===== src/rtl/jigl_pkg.sv =====
// Shared constants and types for the 65816 glue-logic wait-state generator.
// Holds the CFG field layout, the wait-count width and the FSM state type.
package jigl_pkg;

    localparam int WS_W         = 2;
    localparam int CFG_ROM_LSB  = 0;
    localparam int CFG_RAM_LSB  = 2;
    localparam int CFG_IO12_LSB = 4;
    localparam int CFG_IO34_LSB = 6;

    // ROM=3, RAM=0, IO1/2=3, IO3/4=3 wait states out of reset
    localparam logic [7:0] DEFAULT_CFG = 8'hF3;

    typedef enum logic {
        IDLE = 1'b0,
        WAIT = 1'b1
    } state_t;

    function automatic logic [WS_W-1:0] ws_max(input logic [WS_W-1:0] a,
                                               input logic [WS_W-1:0] b);
        return (a > b) ? a : b;
    endfunction

endpackage


===== src/rtl/jigl_waitgen_if.sv =====
// CPU/decoder-side bus seen by the wait-state generator.
// master = CPU and decoder side, slave = jigl_waitgen.
interface jigl_waitgen_if;
    logic       VDA;
    logic       VPA;
    logic       nRW;
    logic       nWSEN;
    logic       nROMCS;
    logic       nRAM1CS;
    logic       nRAM2CS;
    logic       nIO1SEL;
    logic       nIO2SEL;
    logic       nIO3SEL;
    logic       nIO4SEL;
    logic       nCFGSEL;
    logic [7:0] D;
    logic       RDY;
    logic       WAITING;
    logic [7:0] CFG;

    modport master (
        output VDA, VPA, nRW, nWSEN,
        output nROMCS, nRAM1CS, nRAM2CS,
        output nIO1SEL, nIO2SEL, nIO3SEL, nIO4SEL, nCFGSEL,
        output D,
        input  RDY, WAITING, CFG
    );

    modport slave (
        input  VDA, VPA, nRW, nWSEN,
        input  nROMCS, nRAM1CS, nRAM2CS,
        input  nIO1SEL, nIO2SEL, nIO3SEL, nIO4SEL, nCFGSEL,
        input  D,
        output RDY, WAITING, CFG
    );
endinterface


===== src/rtl/jigl_wait_fsm.sv =====
// IDLE/WAIT state register with a down-counter that holds RDY low for n PHI2 cycles.
// Latency: RDY falls at the posedge opening the access, rises n posedges later.
// Backpressure: nWSEN high aborts a stretch at the next posedge; no input-to-RDY comb path.
module jigl_wait_fsm
    import jigl_pkg::*;
(
    input  logic            PHI2,
    input  logic            nRESET,
    input  logic [WS_W-1:0] n,
    input  logic            start_qual,
    input  logic            nWSEN,
    output logic            RDY,
    output logic            WAITING
);

    state_t          state;
    logic [WS_W-1:0] cnt;

    always_ff @(posedge PHI2 or negedge nRESET) begin
        if (!nRESET) begin
            state   <= IDLE;
            cnt     <= '0;
            RDY     <= 1'b1;
            WAITING <= 1'b0;
        end else begin
            case (state)
                IDLE: begin
                    // n is only sampled here, so a held access is never re-decoded
                    if (!nWSEN && start_qual && (n != '0)) begin
                        state   <= WAIT;
                        cnt     <= n - 2'd1;
                        RDY     <= 1'b0;
                        WAITING <= 1'b1;
                    end else begin
                        RDY     <= 1'b1;
                        WAITING <= 1'b0;
                    end
                end
                WAIT: begin
                    if (nWSEN || (cnt == '0)) begin
                        state   <= IDLE;
                        RDY     <= 1'b1;
                        WAITING <= 1'b0;
                    end else begin
                        cnt <= cnt - 2'd1;
                    end
                end
                default: begin
                    state   <= IDLE;
                    RDY     <= 1'b1;
                    WAITING <= 1'b0;
                end
            endcase
        end
    end

endmodule


===== src/rtl/jigl_waitgen.sv =====
// Wait-state generator: decodes selects against CFG and stretches 65816 cycles via RDY.
// Latency: RDY low for n PHI2 cycles from the posedge opening the access (n = max selected field).
// Backpressure: none accepted; CFG writes land on negedge PHI2 only while RDY is high.
module jigl_waitgen
    import jigl_pkg::*;
(
    input  logic          PHI2,
    input  logic          nRESET,
    jigl_waitgen_if.slave bus
);

    logic [7:0]      cfg_q;
    logic [WS_W-1:0] ws_rom;
    logic [WS_W-1:0] ws_ram;
    logic [WS_W-1:0] ws_io12;
    logic [WS_W-1:0] ws_io34;
    logic [WS_W-1:0] n;
    logic            start_qual;
    logic            rdy;
    logic            waiting;

    // Unselected regions contribute 0, so the max picks the slowest selected device
    always_comb begin
        ws_rom  = !bus.nROMCS ? cfg_q[CFG_ROM_LSB +: WS_W] : '0;
        ws_ram  = (!bus.nRAM1CS || !bus.nRAM2CS) ? cfg_q[CFG_RAM_LSB +: WS_W] : '0;
        ws_io12 = (!bus.nIO1SEL || !bus.nIO2SEL) ? cfg_q[CFG_IO12_LSB +: WS_W] : '0;
        ws_io34 = (!bus.nIO3SEL || !bus.nIO4SEL) ? cfg_q[CFG_IO34_LSB +: WS_W] : '0;
        n       = ws_max(ws_max(ws_rom, ws_ram), ws_max(ws_io12, ws_io34));
    end

    assign start_qual = bus.VDA || bus.VPA;

    jigl_wait_fsm u_fsm (
        .PHI2       (PHI2),
        .nRESET     (nRESET),
        .n          (n),
        .start_qual (start_qual),
        .nWSEN      (bus.nWSEN),
        .RDY        (rdy),
        .WAITING    (waiting)
    );

    // Write data is valid late in the cycle, hence the falling-edge capture
    always_ff @(negedge PHI2 or negedge nRESET) begin
        if (!nRESET) begin
            cfg_q <= DEFAULT_CFG;
        end else if (!bus.nCFGSEL && !bus.nRW && rdy) begin
            cfg_q <= bus.D;
        end
    end

    assign bus.RDY     = rdy;
    assign bus.WAITING = waiting;
    assign bus.CFG     = cfg_q;

endmodule


===== src/flat_wrapper.sv =====
// flat-port wrapper written by rule: the top's interface ports become plain ports
module jigl_waitgen_flat import jigl_pkg::*;
  (PHI2, nRESET, bus_VDA, bus_VPA, bus_nRW, bus_nWSEN, bus_nROMCS, bus_nRAM1CS, bus_nRAM2CS, bus_nIO1SEL, bus_nIO2SEL, bus_nIO3SEL, bus_nIO4SEL, bus_nCFGSEL, bus_D, bus_RDY, bus_WAITING, bus_CFG);
  jigl_waitgen_if bus_i ();
  input  logic PHI2;
  input  logic nRESET;
  input wire logic [$bits(bus_i.VDA)-1:0] bus_VDA;
  input wire logic [$bits(bus_i.VPA)-1:0] bus_VPA;
  input wire logic [$bits(bus_i.nRW)-1:0] bus_nRW;
  input wire logic [$bits(bus_i.nWSEN)-1:0] bus_nWSEN;
  input wire logic [$bits(bus_i.nROMCS)-1:0] bus_nROMCS;
  input wire logic [$bits(bus_i.nRAM1CS)-1:0] bus_nRAM1CS;
  input wire logic [$bits(bus_i.nRAM2CS)-1:0] bus_nRAM2CS;
  input wire logic [$bits(bus_i.nIO1SEL)-1:0] bus_nIO1SEL;
  input wire logic [$bits(bus_i.nIO2SEL)-1:0] bus_nIO2SEL;
  input wire logic [$bits(bus_i.nIO3SEL)-1:0] bus_nIO3SEL;
  input wire logic [$bits(bus_i.nIO4SEL)-1:0] bus_nIO4SEL;
  input wire logic [$bits(bus_i.nCFGSEL)-1:0] bus_nCFGSEL;
  input wire logic [$bits(bus_i.D)-1:0] bus_D;
  output wire logic [$bits(bus_i.RDY)-1:0] bus_RDY;
  output wire logic [$bits(bus_i.WAITING)-1:0] bus_WAITING;
  output wire logic [$bits(bus_i.CFG)-1:0] bus_CFG;
  assign bus_i.VDA = bus_VDA;
  assign bus_i.VPA = bus_VPA;
  assign bus_i.nRW = bus_nRW;
  assign bus_i.nWSEN = bus_nWSEN;
  assign bus_i.nROMCS = bus_nROMCS;
  assign bus_i.nRAM1CS = bus_nRAM1CS;
  assign bus_i.nRAM2CS = bus_nRAM2CS;
  assign bus_i.nIO1SEL = bus_nIO1SEL;
  assign bus_i.nIO2SEL = bus_nIO2SEL;
  assign bus_i.nIO3SEL = bus_nIO3SEL;
  assign bus_i.nIO4SEL = bus_nIO4SEL;
  assign bus_i.nCFGSEL = bus_nCFGSEL;
  assign bus_i.D = bus_D;
  assign bus_RDY = bus_i.RDY;
  assign bus_WAITING = bus_i.WAITING;
  assign bus_CFG = bus_i.CFG;
  jigl_waitgen u_core (.PHI2(PHI2), .nRESET(nRESET), .bus(bus_i));
endmodule

===== config.mk =====
export PLATFORM = ihp-sg13g2
export DESIGN_NAME = jigl_waitgen_flat
export DESIGN_NICKNAME = d
export VERILOG_FILES = /design/src/rtl/jigl_pkg.sv /design/src/rtl/jigl_waitgen_if.sv /design/src/rtl/jigl_wait_fsm.sv /design/src/rtl/jigl_waitgen.sv /design/src/flat_wrapper.sv
export SDC_FILE = /design/constraint.sdc
export NUM_CORES = 1
export LEC_CHECK = 0
export BUFFER_PORTS_ARGS = -buffer_cell sg13g2_buf_2
export CORE_AREA = 18 18 81 84
export CTS_CLUSTER_SIZE = 4
export DETAILED_ROUTE_END_ITERATION = 7
export DIE_AREA = 0 0 99 102
export HOLD_SLACK_MARGIN = 0.05
export PLACE_DENSITY = 0.59
export SLEW_MARGIN = 10
export SYNTH_ARGS = -nofsm -noshare
export SYNTH_HDL_FRONTEND = slang
export SYNTH_SLANG_ARGS = --single-unit

===== constraint.sdc =====
create_clock -name PHI2 -period 1.6 [get_ports PHI2]
set_input_delay 0.32 -clock PHI2 [delete_from_list [all_inputs] [get_ports PHI2]]
set_output_delay 0.32 -clock PHI2 [all_outputs]
set_load 0.01 [all_outputs]

== Yosys cells after proc, flatten, opt, wreduce, memory -nomap -nowiden ==
Index checks and enable logic that the tools add are counted.

* Output and inout bits: 10
* Word-level logic and storage cells: 53
* Bits of input ports: 22
* Register bits after elaboration: 13

* Bitwise logic cells: 1
* Reductions and logical operators: 21
* Equal/unequal tests: 3
* Muxes and demuxes: 18
* $lt $le $gt $ge: 3
* Add/sub/neg operators: 2

{| class="wikitable"
|+ Operator list
! cell !! count
|-
| $mux W2 || 9
|-
| $logic_not A1 Y1 || 9
|-
| $gt A2 B2 Y1 || 3
|-
| $pmux W1 S2 || 3
|-
| $logic_or A1 B1 Y1 || 5
|-
| $mux W1 || 5
|-
| $logic_and A1 B1 Y1 || 4
|-
| $ne A2 B2 Y1 const B || 2
|-
| $pmux W2 S2 || 1
|-
| $sub A2 B1 Y2 const B || 2
|-
| $logic_not A2 Y1 || 1
|-
| $ne A2 B1 Y1 const B || 1
|-
| $reduce_and A2 Y1 || 1
|-
| $reduce_bool A2 Y1 || 1
|-
| $not A1 Y1 || 1
|}

== Depth between registers and ports, before layout ==
Gate-level depths: netlist of run 1.

* Depth after elaboration: 11
* Gate-level depth with buffers: 6
* Depth with buffers taken out: 6

== Cells and area by module ==
From an unflattened synthesis of run 1, not the netlist that was laid out.

* Cells, all modules: 85
* Area total of the unflattened synthesis: 1313.6 µm²

{| class="wikitable"
|+ Modules (own cells, without submodules)
! module !! cells each !! times used !! area each (µm²) !! seq. area each (µm²)
|-
| jigl_waitgen || 58 || 1 || 858.1 || 391.9
|-
| jigl_wait_fsm || 27 || 1 || 455.4 || 244.9
|}

==> results of run 1 <==
critical path, delay by kind of cell, from the launching register on:
family | cells | cell delay [ps]
AOI/OAI and AO/OA | 5 | 610
DFF | 1 | 200
muxes | 1 | 190
power by group:
part | total, mW | switching (mW) | internal [mW]
sequential | 0.666 | 0.0583 | 0.607
combinational | 0.742 | 0.314 | 0.428
clock | 0.161 | 0.0963 | 0.0649
final cells by class:
cell class,instances,area [µm²],share of cell area (%)
clock buffer,4,36.3,1.55
inverter,12,87.1,3.72
timing repair buffer,91,875,37.4
sequential,13,648,27.7
clock inverter,8,43.5,1.86
multi-input combinational,58,650,27.8
flip-flops by register name (all words and copies together), names as in the netlist:
register / flops
u_core.bus.CFG: 8
u_core.u_fsm.RDY: 1
u_core.u_fsm.WAITING: 1
u_core.u_fsm.cnt: 2
u_core.u_fsm.state: 1
layer usage:
layer / share of wire, % / routed length (µm) / global-route usage, % / up-vias
Metal1: - / - / - / 506
Metal2: 61 / 2240 / 14.3 / 407
Metal3: 35 / 1300 / 6.43 / 38
Metal4: 4.3 / 157 / 0.564 / 0
Metal5: 0 / 0 / 0 / -
cells in the final DEF, fill, tap and decap left out, types with 4 or more instances in the layout:
cell type and count:
buf_1 49, buf_2 38, inv_1 14, nor2_1 7, buf_8 7, dfrbpq_1 7, a21oi_2 6, dfrbpq_2 6
o21ai_1 4, nor2_2 4, a21oi_1 4, nor3_1 4, a22oi_1 4
cell usage after synthesis, types with 2 or more instances:
| cell type | n |
|---|---|
| nor3_1 | 5 |
| o21ai_1 | 4 |
| dfrbpq_1 | 13 |
| a21o_1 | 3 |
| a22oi_1 | 4 |
| nand2b_1 | 2 |
| inv_1 | 13 |
| nand2_1 | 4 |
| nor2_1 | 11 |
| a221oi_1 | 3 |
| a21o_2 | 2 |
| a21oi_1 | 10 |
| mux2_1 | 2 |
final timing paths:
path | startpoint | end | slack [ps] | cells after the start
hold reg to reg | u_core.u_fsm.WAITING | u_core.u_fsm.WAITING | 320 | 1
setup / recovery | u_core.bus.CFG[5] | u_core.u_fsm.cnt[1] | -380 | 6
setup reg to reg | u_core.bus.CFG[5] | u_core.u_fsm.cnt[1] | -380 | 6
max in group asynchronous | nRESET | u_core.bus.CFG[7] | 310 | 2
min in group asynchronous | nRESET | u_core.u_fsm.WAITING | 580 | 2
hold / removal | u_core.u_fsm.WAITING | u_core.u_fsm.WAITING | 320 | 1
cells by family after synthesis:
kind of cell / count (synthesis)
multiplexers: 3
buffers and inverters: 14
flip-flops: 13
AO/OA/AOI/OAI: 26
AND/OR/NAND/NOR: 29
what timing repair did:
action	CTS	global route
setup buffers	26	4
pin swaps	7	2
gates resized for setup	20	15
endpoints found under the hold margin	0	0
hold buffers	0	0
endpoints found under the setup margin	13	14
gates cloned	0	0
==> results_dict.tcl, run 1 <==
set metrics [dict create \
    status "complete, but fails checks" \
    violations "negative setup slack" \
    ys_ff_latch 13 \
    synth_top_area_cell "dfrbpq_1" \
    antenna-diode-count 0 \
    finalHoldViolCount 0 \
    ir_drop_mv 7.34 \
    port_buffers 31 \
    drt-total-wl_mm 3.69 \
    critical_path_class "reg -> reg" \
    synth.area.top_cells "dfrbpq_1 (49%), a21oi_1 (6.9%), nor2_1 (6.1%)" \
    maxSlewHeadroom_pct 91.8 \
    crit_path_cell_trace "a21o_2 -> a22oi_1 -> a221oi_1 -> a22oi_1 -> mux2_1 -> o21ai_1" \
    end_kind "flip-flop" \
    synth.distinct_cells 22 \
    grt_pass1_vias 965 \
    dp_slack_ps -308 \
    drc 0 \
    holdWs_ps 322 \
    setup_viol 14 \
    yosysTopAreaCellShare_pct 48.8 \
    synth_compound_area_share_pct 21.5 \
    final_area_mm2 0.00234 \
    synth_mux_area_share_pct 4.31 \
    power.total_mw 1.57 \
    synth_comb_area_leader "compound AO/OA/AOI/OAI gates" \
    dieArea_mm2 0.0101 \
    hold_class "reg -> reg" \
    fin_cells 186 \
    yosys.area_share.xor_xnor_pct 0 \
    path_common_cell "a22oi_1" \
    grt_start_max_net_pins 9 \
    dp_hpwl_mm 2.54 \
    gp_congestion 0.493 \
    dr.pass1.iters 4 \
    rows 17 \
    yosysSeqAreaShare_pct 48.8 \
    synth-simple-area-share_pct 19.4 \
    num_vias 951 \
    fin_nets 209 \
    slowest_delay_ps 200 \
    max_cap_viol_count 0 \
    clock_skew_ps 55.8 \
    cts_sinks 13 \
    synth_area_mm2 0.00131 \
    first_iter_violations 65 \
    required_ps 1650 \
    coreArea_mm2 0.00401 \
    critPathArrivalTime_ps 2030 \
    cts_inserted_buffers 3 \
    worstPathMaxFanout 3 \
    powerDensity_mw_per_mm2 671 \
    slew_viol_final 0 \
    synthFlopType "dfrbpq_1" \
    syn_avg_cell_area_um2 15.4 \
    clk_latency_ps 220 \
    fin_tns_setup_ps -2880 \
    startpoint_type "flip-flop" \
    root_buffer "buf_2" \
    wl_per_cell_um 19.8 \
    final_util_pct 58.3 \
    ant_nets 0 \
    htreeDepth 1 \
    postPlaceCellArea_mm2 0.00191 \
    max_slew.worst_pin.slew_ps 207 \
    rsz0062_at_grt "true" \
    synthesis.nets 107 \
    tap_cells 0 \
    yosysWarnings 1 \
    antenna_found_initial 0 \
    drv_fanout 0 \
    place_inst 147 \
    routed_via_density 5.11 \
    finalWorstSetupSlack_ps -378 \
    clkTransAtPathRegs_ps 70 \
    gr-usage-all-layers_pct 5.10 \
    drive_above_1_share_pct 40.3 \
    start_util_pct 32.6 \
    slowest_stage "dfrbpq_1" \
    cts_buffer_depth 2 \
    leakage_nw 122 \
    die_width_um 99 \
    fillers 223 \
    io_pins 32 \
    grt_pass1_wl_mm 5.67 \
    cts_tree "done" \
    synthCells 85 \
    grt-ovfl-total 0 \
    syn2layout_area_growth_pct 79.0 \
    die_y_um 102 \
]
Power figures use the tool's default switching activity.
==> run 2, diff against run 1 <==
- CTS_BUF_LIST: default -> sg13g2_buf_2
- clock period: 1.6 -> 1.95 ns (I/O delays scaled with it)
==> results_dict.tcl, run 2 (synthesis gave the netlist of run 1 again) <==
set metrics [dict create \
    status "complete, but fails checks" \
    violations "negative setup slack" \
    dp_hpwl_mm 2.46 \
    switching_power_mw 0.461 \
    drc 0 \
    switching_share_pct 31.1 \
    num_vias 1101 \
    antenna_found_initial 0 \
    largest_reg_flops 8 \
    grt_pass1_vias 1173 \
    postPlaceCellArea_mm2 0.00183 \
    grt-ovfl-total 0 \
    cts-hold-fix-buffers 0 \
    dr.pass1.iters 4 \
    drt-metal2-wl_mm 2.60 \
    worstPathMaxFanout 2 \
    die_width_um 99 \
    rsz0062_at_grt "true" \
    p_int_mw 1.02 \
    powerDensity_mw_per_mm2 580 \
    finalHoldViolCount 0 \
    start_util_pct 32.6 \
    wl_per_cell_um 24.3 \
    port_buffers 31 \
    max_slew.worst_pin.slew_ps 278 \
    p_seq_share_pct 37.9 \
    final_common_cell "buf_1" \
    worstHoldStart "u_core.u_fsm.cnt[1]" \
    grt_pass1_wl_mm 7.47 \
    dieArea_mm2 0.0101 \
    end_kind "flip-flop" \
    hold_class "reg -> reg" \
    slew_viol_final 0 \
    clockPowerShare_pct 9.6 \
    gp_congestion 0.490 \
    fin_nets 226 \
    root_buffer "buf_2" \
    clkTransAtPathRegs_ps 70 \
    grt_start_max_net_pins 9 \
    cts_tree "done" \
    final_util_pct 63.6 \
    p_comb_share_pct 52.6 \
    finalWorstSetupSlack_ps -376 \
    antenna-diode-count 0 \
    setup_viol 11 \
    final_area_mm2 0.00255 \
    metal3_length_mm 1.67 \
    wl_metal4_um 672 \
    drive_above_1_share_pct 37.9 \
    htreeDepth 1 \
    ant_nets 0 \
    holdWs_ps 321 \
    critPathArrivalTime_ps 2400 \
    die_y_um 102 \
    syn2layout_area_growth_pct 95.3 \
    regToRegStartpoint "u_core.bus.CFG[5]" \
    maxSlewHeadroom_pct 88.9 \
    first_iter_violations 122 \
    gr-usage-all-layers_pct 6.87 \
    critical_path_class "reg -> reg" \
    startpoint_type "flip-flop" \
    cts_buffer_depth 2 \
    leakage_nw 116 \
    io_pins 32 \
    ir_drop_mv 5.77 \
    cts_inserted_buffers 3 \
    clk_latency_ps 240 \
    tap_cells 0 \
    clock_skew_ps 60.0 \
    required_ps 2020 \
    setup.worst_path.start "u_core.bus.CFG[5]" \
    power.total_mw 1.48 \
    rows 17 \
    cts_sinks 13 \
    routed_via_density 5.42 \
    drv_fanout 0 \
    mostFrequentLayoutCells "buf_1 (59), buf_2 (35), buf_8 (16)" \
    max_cap_viol_count 0 \
    drt-total-wl_mm 4.94 \
    coreArea_mm2 0.00401 \
]
run 2: final timing paths:
path / end / slack (ps) / cells after the start
min reg2reg: u_core.u_fsm.cnt[1] / 320 / 2
max in group asynchronous: u_core.bus.CFG[3] / 460 / 2
max: u_core.u_fsm.cnt[0] / -380 / 7
min in group asynchronous: u_core.u_fsm.RDY / 720 / 3
max reg2reg: u_core.u_fsm.cnt[0] / -380 / 7
min: u_core.u_fsm.cnt[1] / 320 / 2
run 2: final cells by class:
class / instances / area, µm²
clock buffer: 4 / 36.3
multi-input combinational: 58 / 617
fill: 198 / 1460
inverter: 12 / 87.1
timing repair buffer: 108 / 1120
sequential: 13 / 651
clock inverter: 8 / 43.5
run 2: what timing repair did:
item | in CTS | in global routing
pin swaps | 6 | 3
setup buffers | 60 | 6
setup endpoints to repair | 10 | 15
resized for setup | 11 | 35
run 2: per-stage QoR:
stage                     TNS, ps  setup WS (ps)  instances
after global routing        -2800           -425        203
after floorplan              -277           -121         85
after detailed placement     -488           -147        141
after global placement       -330           -124        141
final                       -2120           -376        203
after CTS                    -705           -158        208
run 2: power by group through the flow:
stage	clock [mW]	sequential, mW	combinational [mW]
after floorplan	0.0196	0.540	0.198
after global placement	0.0196	0.537	0.394
after detailed placement	0.0196	0.542	0.400
after CTS	0.132	0.539	0.578
after global routing	0.160	0.569	0.838
final	0.142	0.561	0.778
run 2: per-layer routing:
metal | vias up | global-route usage (%) | share of wire (%)
Metal2 | 481 | 18.7 | 53
Metal1 | 542 | - | -
Metal5 | - | 0 | 0
Metal3 | 78 | 8.10 | 34
Metal4 | 0 | 2.02 | 14
run 2: critical path, stage by stage, from the launching register on:
cell and delay [ps]:
dfrbpq_2 200, buf_1 70, a21o_2 140, a22oi_1 140
a221oi_1 170, a22oi_1 180, nand2b_1 130, mux2_1 160
==> run 3, diff against run 2 <==
- CORE_AREA: 18 18 81 84 -> 35 35 98 101
- DIE_AREA: 0 0 99 102 -> 0 0 133 136
==> results_dict.tcl, run 3 (synthesis gave the netlist of run 1 again) <==
set metrics [dict create \
    status "complete, but fails checks" \
    violations "negative setup slack" \
    final_area_mm2 0.00227 \
    fin_nets 190 \
    end_kind "flip-flop" \
    drc 0 \
    power.total_mw 1.33 \
    cts-hold-fix-buffers 0 \
    root_buffer "buf_2" \
    critPathArrivalTime_ps 2290 \
    routed_via_density 5.43 \
    drv_fanout 0 \
    fillers 209 \
    required_ps 2020 \
    cts_buffer_depth 2 \
    largest_reg_flops 8 \
    finalWorstSetupSlack_ps -271 \
    hold_class "reg -> reg" \
    tap_cells 0 \
    cts_sinks 13 \
    place_inst 140 \
    max_cap_viol_count 0 \
    cts_tree "done" \
    startpoint_type "flip-flop" \
    powerDensity_mw_per_mm2 584 \
    coreArea_mm2 0.00380 \
    syn2layout_area_growth_pct 74.0 \
    num_vias 907 \
    dr.pass1.iters 4 \
    final_util_pct 59.8 \
    setup_viol 9 \
    grt_start_max_net_pins 9 \
    io_pins 32 \
    worstPathMaxFanout 3 \
    r2r.worst_path.cells 6 \
    dp_hpwl_mm 3.18 \
    drt-total-wl_mm 4.50 \
    rsz0062_at_grt "true" \
    ant_nets 0 \
    rows 16 \
    grt_pass1_wl_mm 5.74 \
    gr-usage-all-layers_pct 2.88 \
    gp_congestion 0.486 \
    leakage_nw 115 \
    metal3_length_mm 1.60 \
    slew_viol_final 0 \
    wl_metal4_um 128 \
    fin_cells 167 \
    antenna-diode-count 0 \
    first_iter_violations 67 \
    maxSlewHeadroom_pct 89.6 \
    grt-ovfl-total 0 \
    reg2reg_slack_ps -270 \
    holdWs_ps 322 \
    dieArea_mm2 0.0181 \
    start_util_pct 34.4 \
    register_area_um2 650 \
    ir_drop_mv 14.4 \
    multi_input_area_um2 621 \
    max_slew.worst_pin.slew_ps 260 \
    grt_pass1_vias 832 \
    clk_latency_ps 220 \
    cts_inserted_buffers 3 \
    wl_per_cell_um 26.9 \
    min_path_cells 1 \
    clkTransAtPathRegs_ps 70 \
    port_buffers 31 \
    dp_slack_ps -169 \
    drive_above_1_share_pct 41.3 \
    mostFrequentLayoutCells "buf_2 (31), buf_1 (30), inv_1 (15), buf_8 (15), nor2_1 (9)" \
    critical_path_class "reg -> reg" \
    antenna_found_initial 0 \
    htreeDepth 1 \
    fin_tns_setup_ps -1110 \
    die_width_um 133 \
    final_common_cell "buf_2" \
    drt-metal2-wl_mm 2.77 \
    die_y_um 136 \
    clock_skew_ps 45.4 \
    postPlaceCellArea_mm2 0.00181 \
    finalHoldViolCount 0 \
]
==> run 3: changes by cell type in the layout (fill, tap and decap cells not counted), sizes merged <==
| cell | change |
|---|---|
| buf | -36 |
==> run 3: repair_timing <==
item	4_1_cts	5_1_grt
pin swaps	4	6
setup endpoints to repair	12	13
setup buffers	10	7
gates resized for setup	17	26
==> run 3: metal layers <==
metal / track usage, % / share of wire, %
Metal5: 0 / 0
Metal4: 0 / 2.8
Metal3: 3.63 / 36
Metal2: 8.49 / 62
==> run 3: worst paths after layout <==
| path | end | startpoint |
|---|---|---|
| min in group asynchronous | u_core.u_fsm.WAITING | nRESET |
| hold reg to reg | u_core.u_fsm.WAITING | u_core.u_fsm.WAITING |
| setup / recovery | u_core.u_fsm.cnt[0] | u_core.bus.CFG[7] |
| max in group asynchronous | u_core.bus.CFG[5] | nRESET |
| setup reg to reg | u_core.u_fsm.cnt[0] | u_core.bus.CFG[7] |
| hold / removal | u_core.u_fsm.WAITING | u_core.u_fsm.WAITING |
==> run 3: where the power goes <==
| group | switching [mW] | internal [mW] |
|---|---|---|
| Combinational | 0.267 | 0.375 |
| Clock | 0.0781 | 0.0533 |
| Sequential | 0.0560 | 0.500 |
| Total | 0.401 | 0.928 |
==> run 3: worst max-delay path, cell delays in order (launching register included) <==
cell,delay (ps)
dfrbpq_2,190
a21o_2,100
a22oi_1,100
a221oi_1,280
a22oi_1,170
nand2b_1,100
mux2_1,160
==> run 3: final cells by class <==
type	count	share of cell area (%)
inverters	12	4.71
repair buffers	72	35.9
clock inverters	8	1.92
flip-flops and latches	13	28.6
clock buffers	4	1.60
multi-input cells	58	27.3
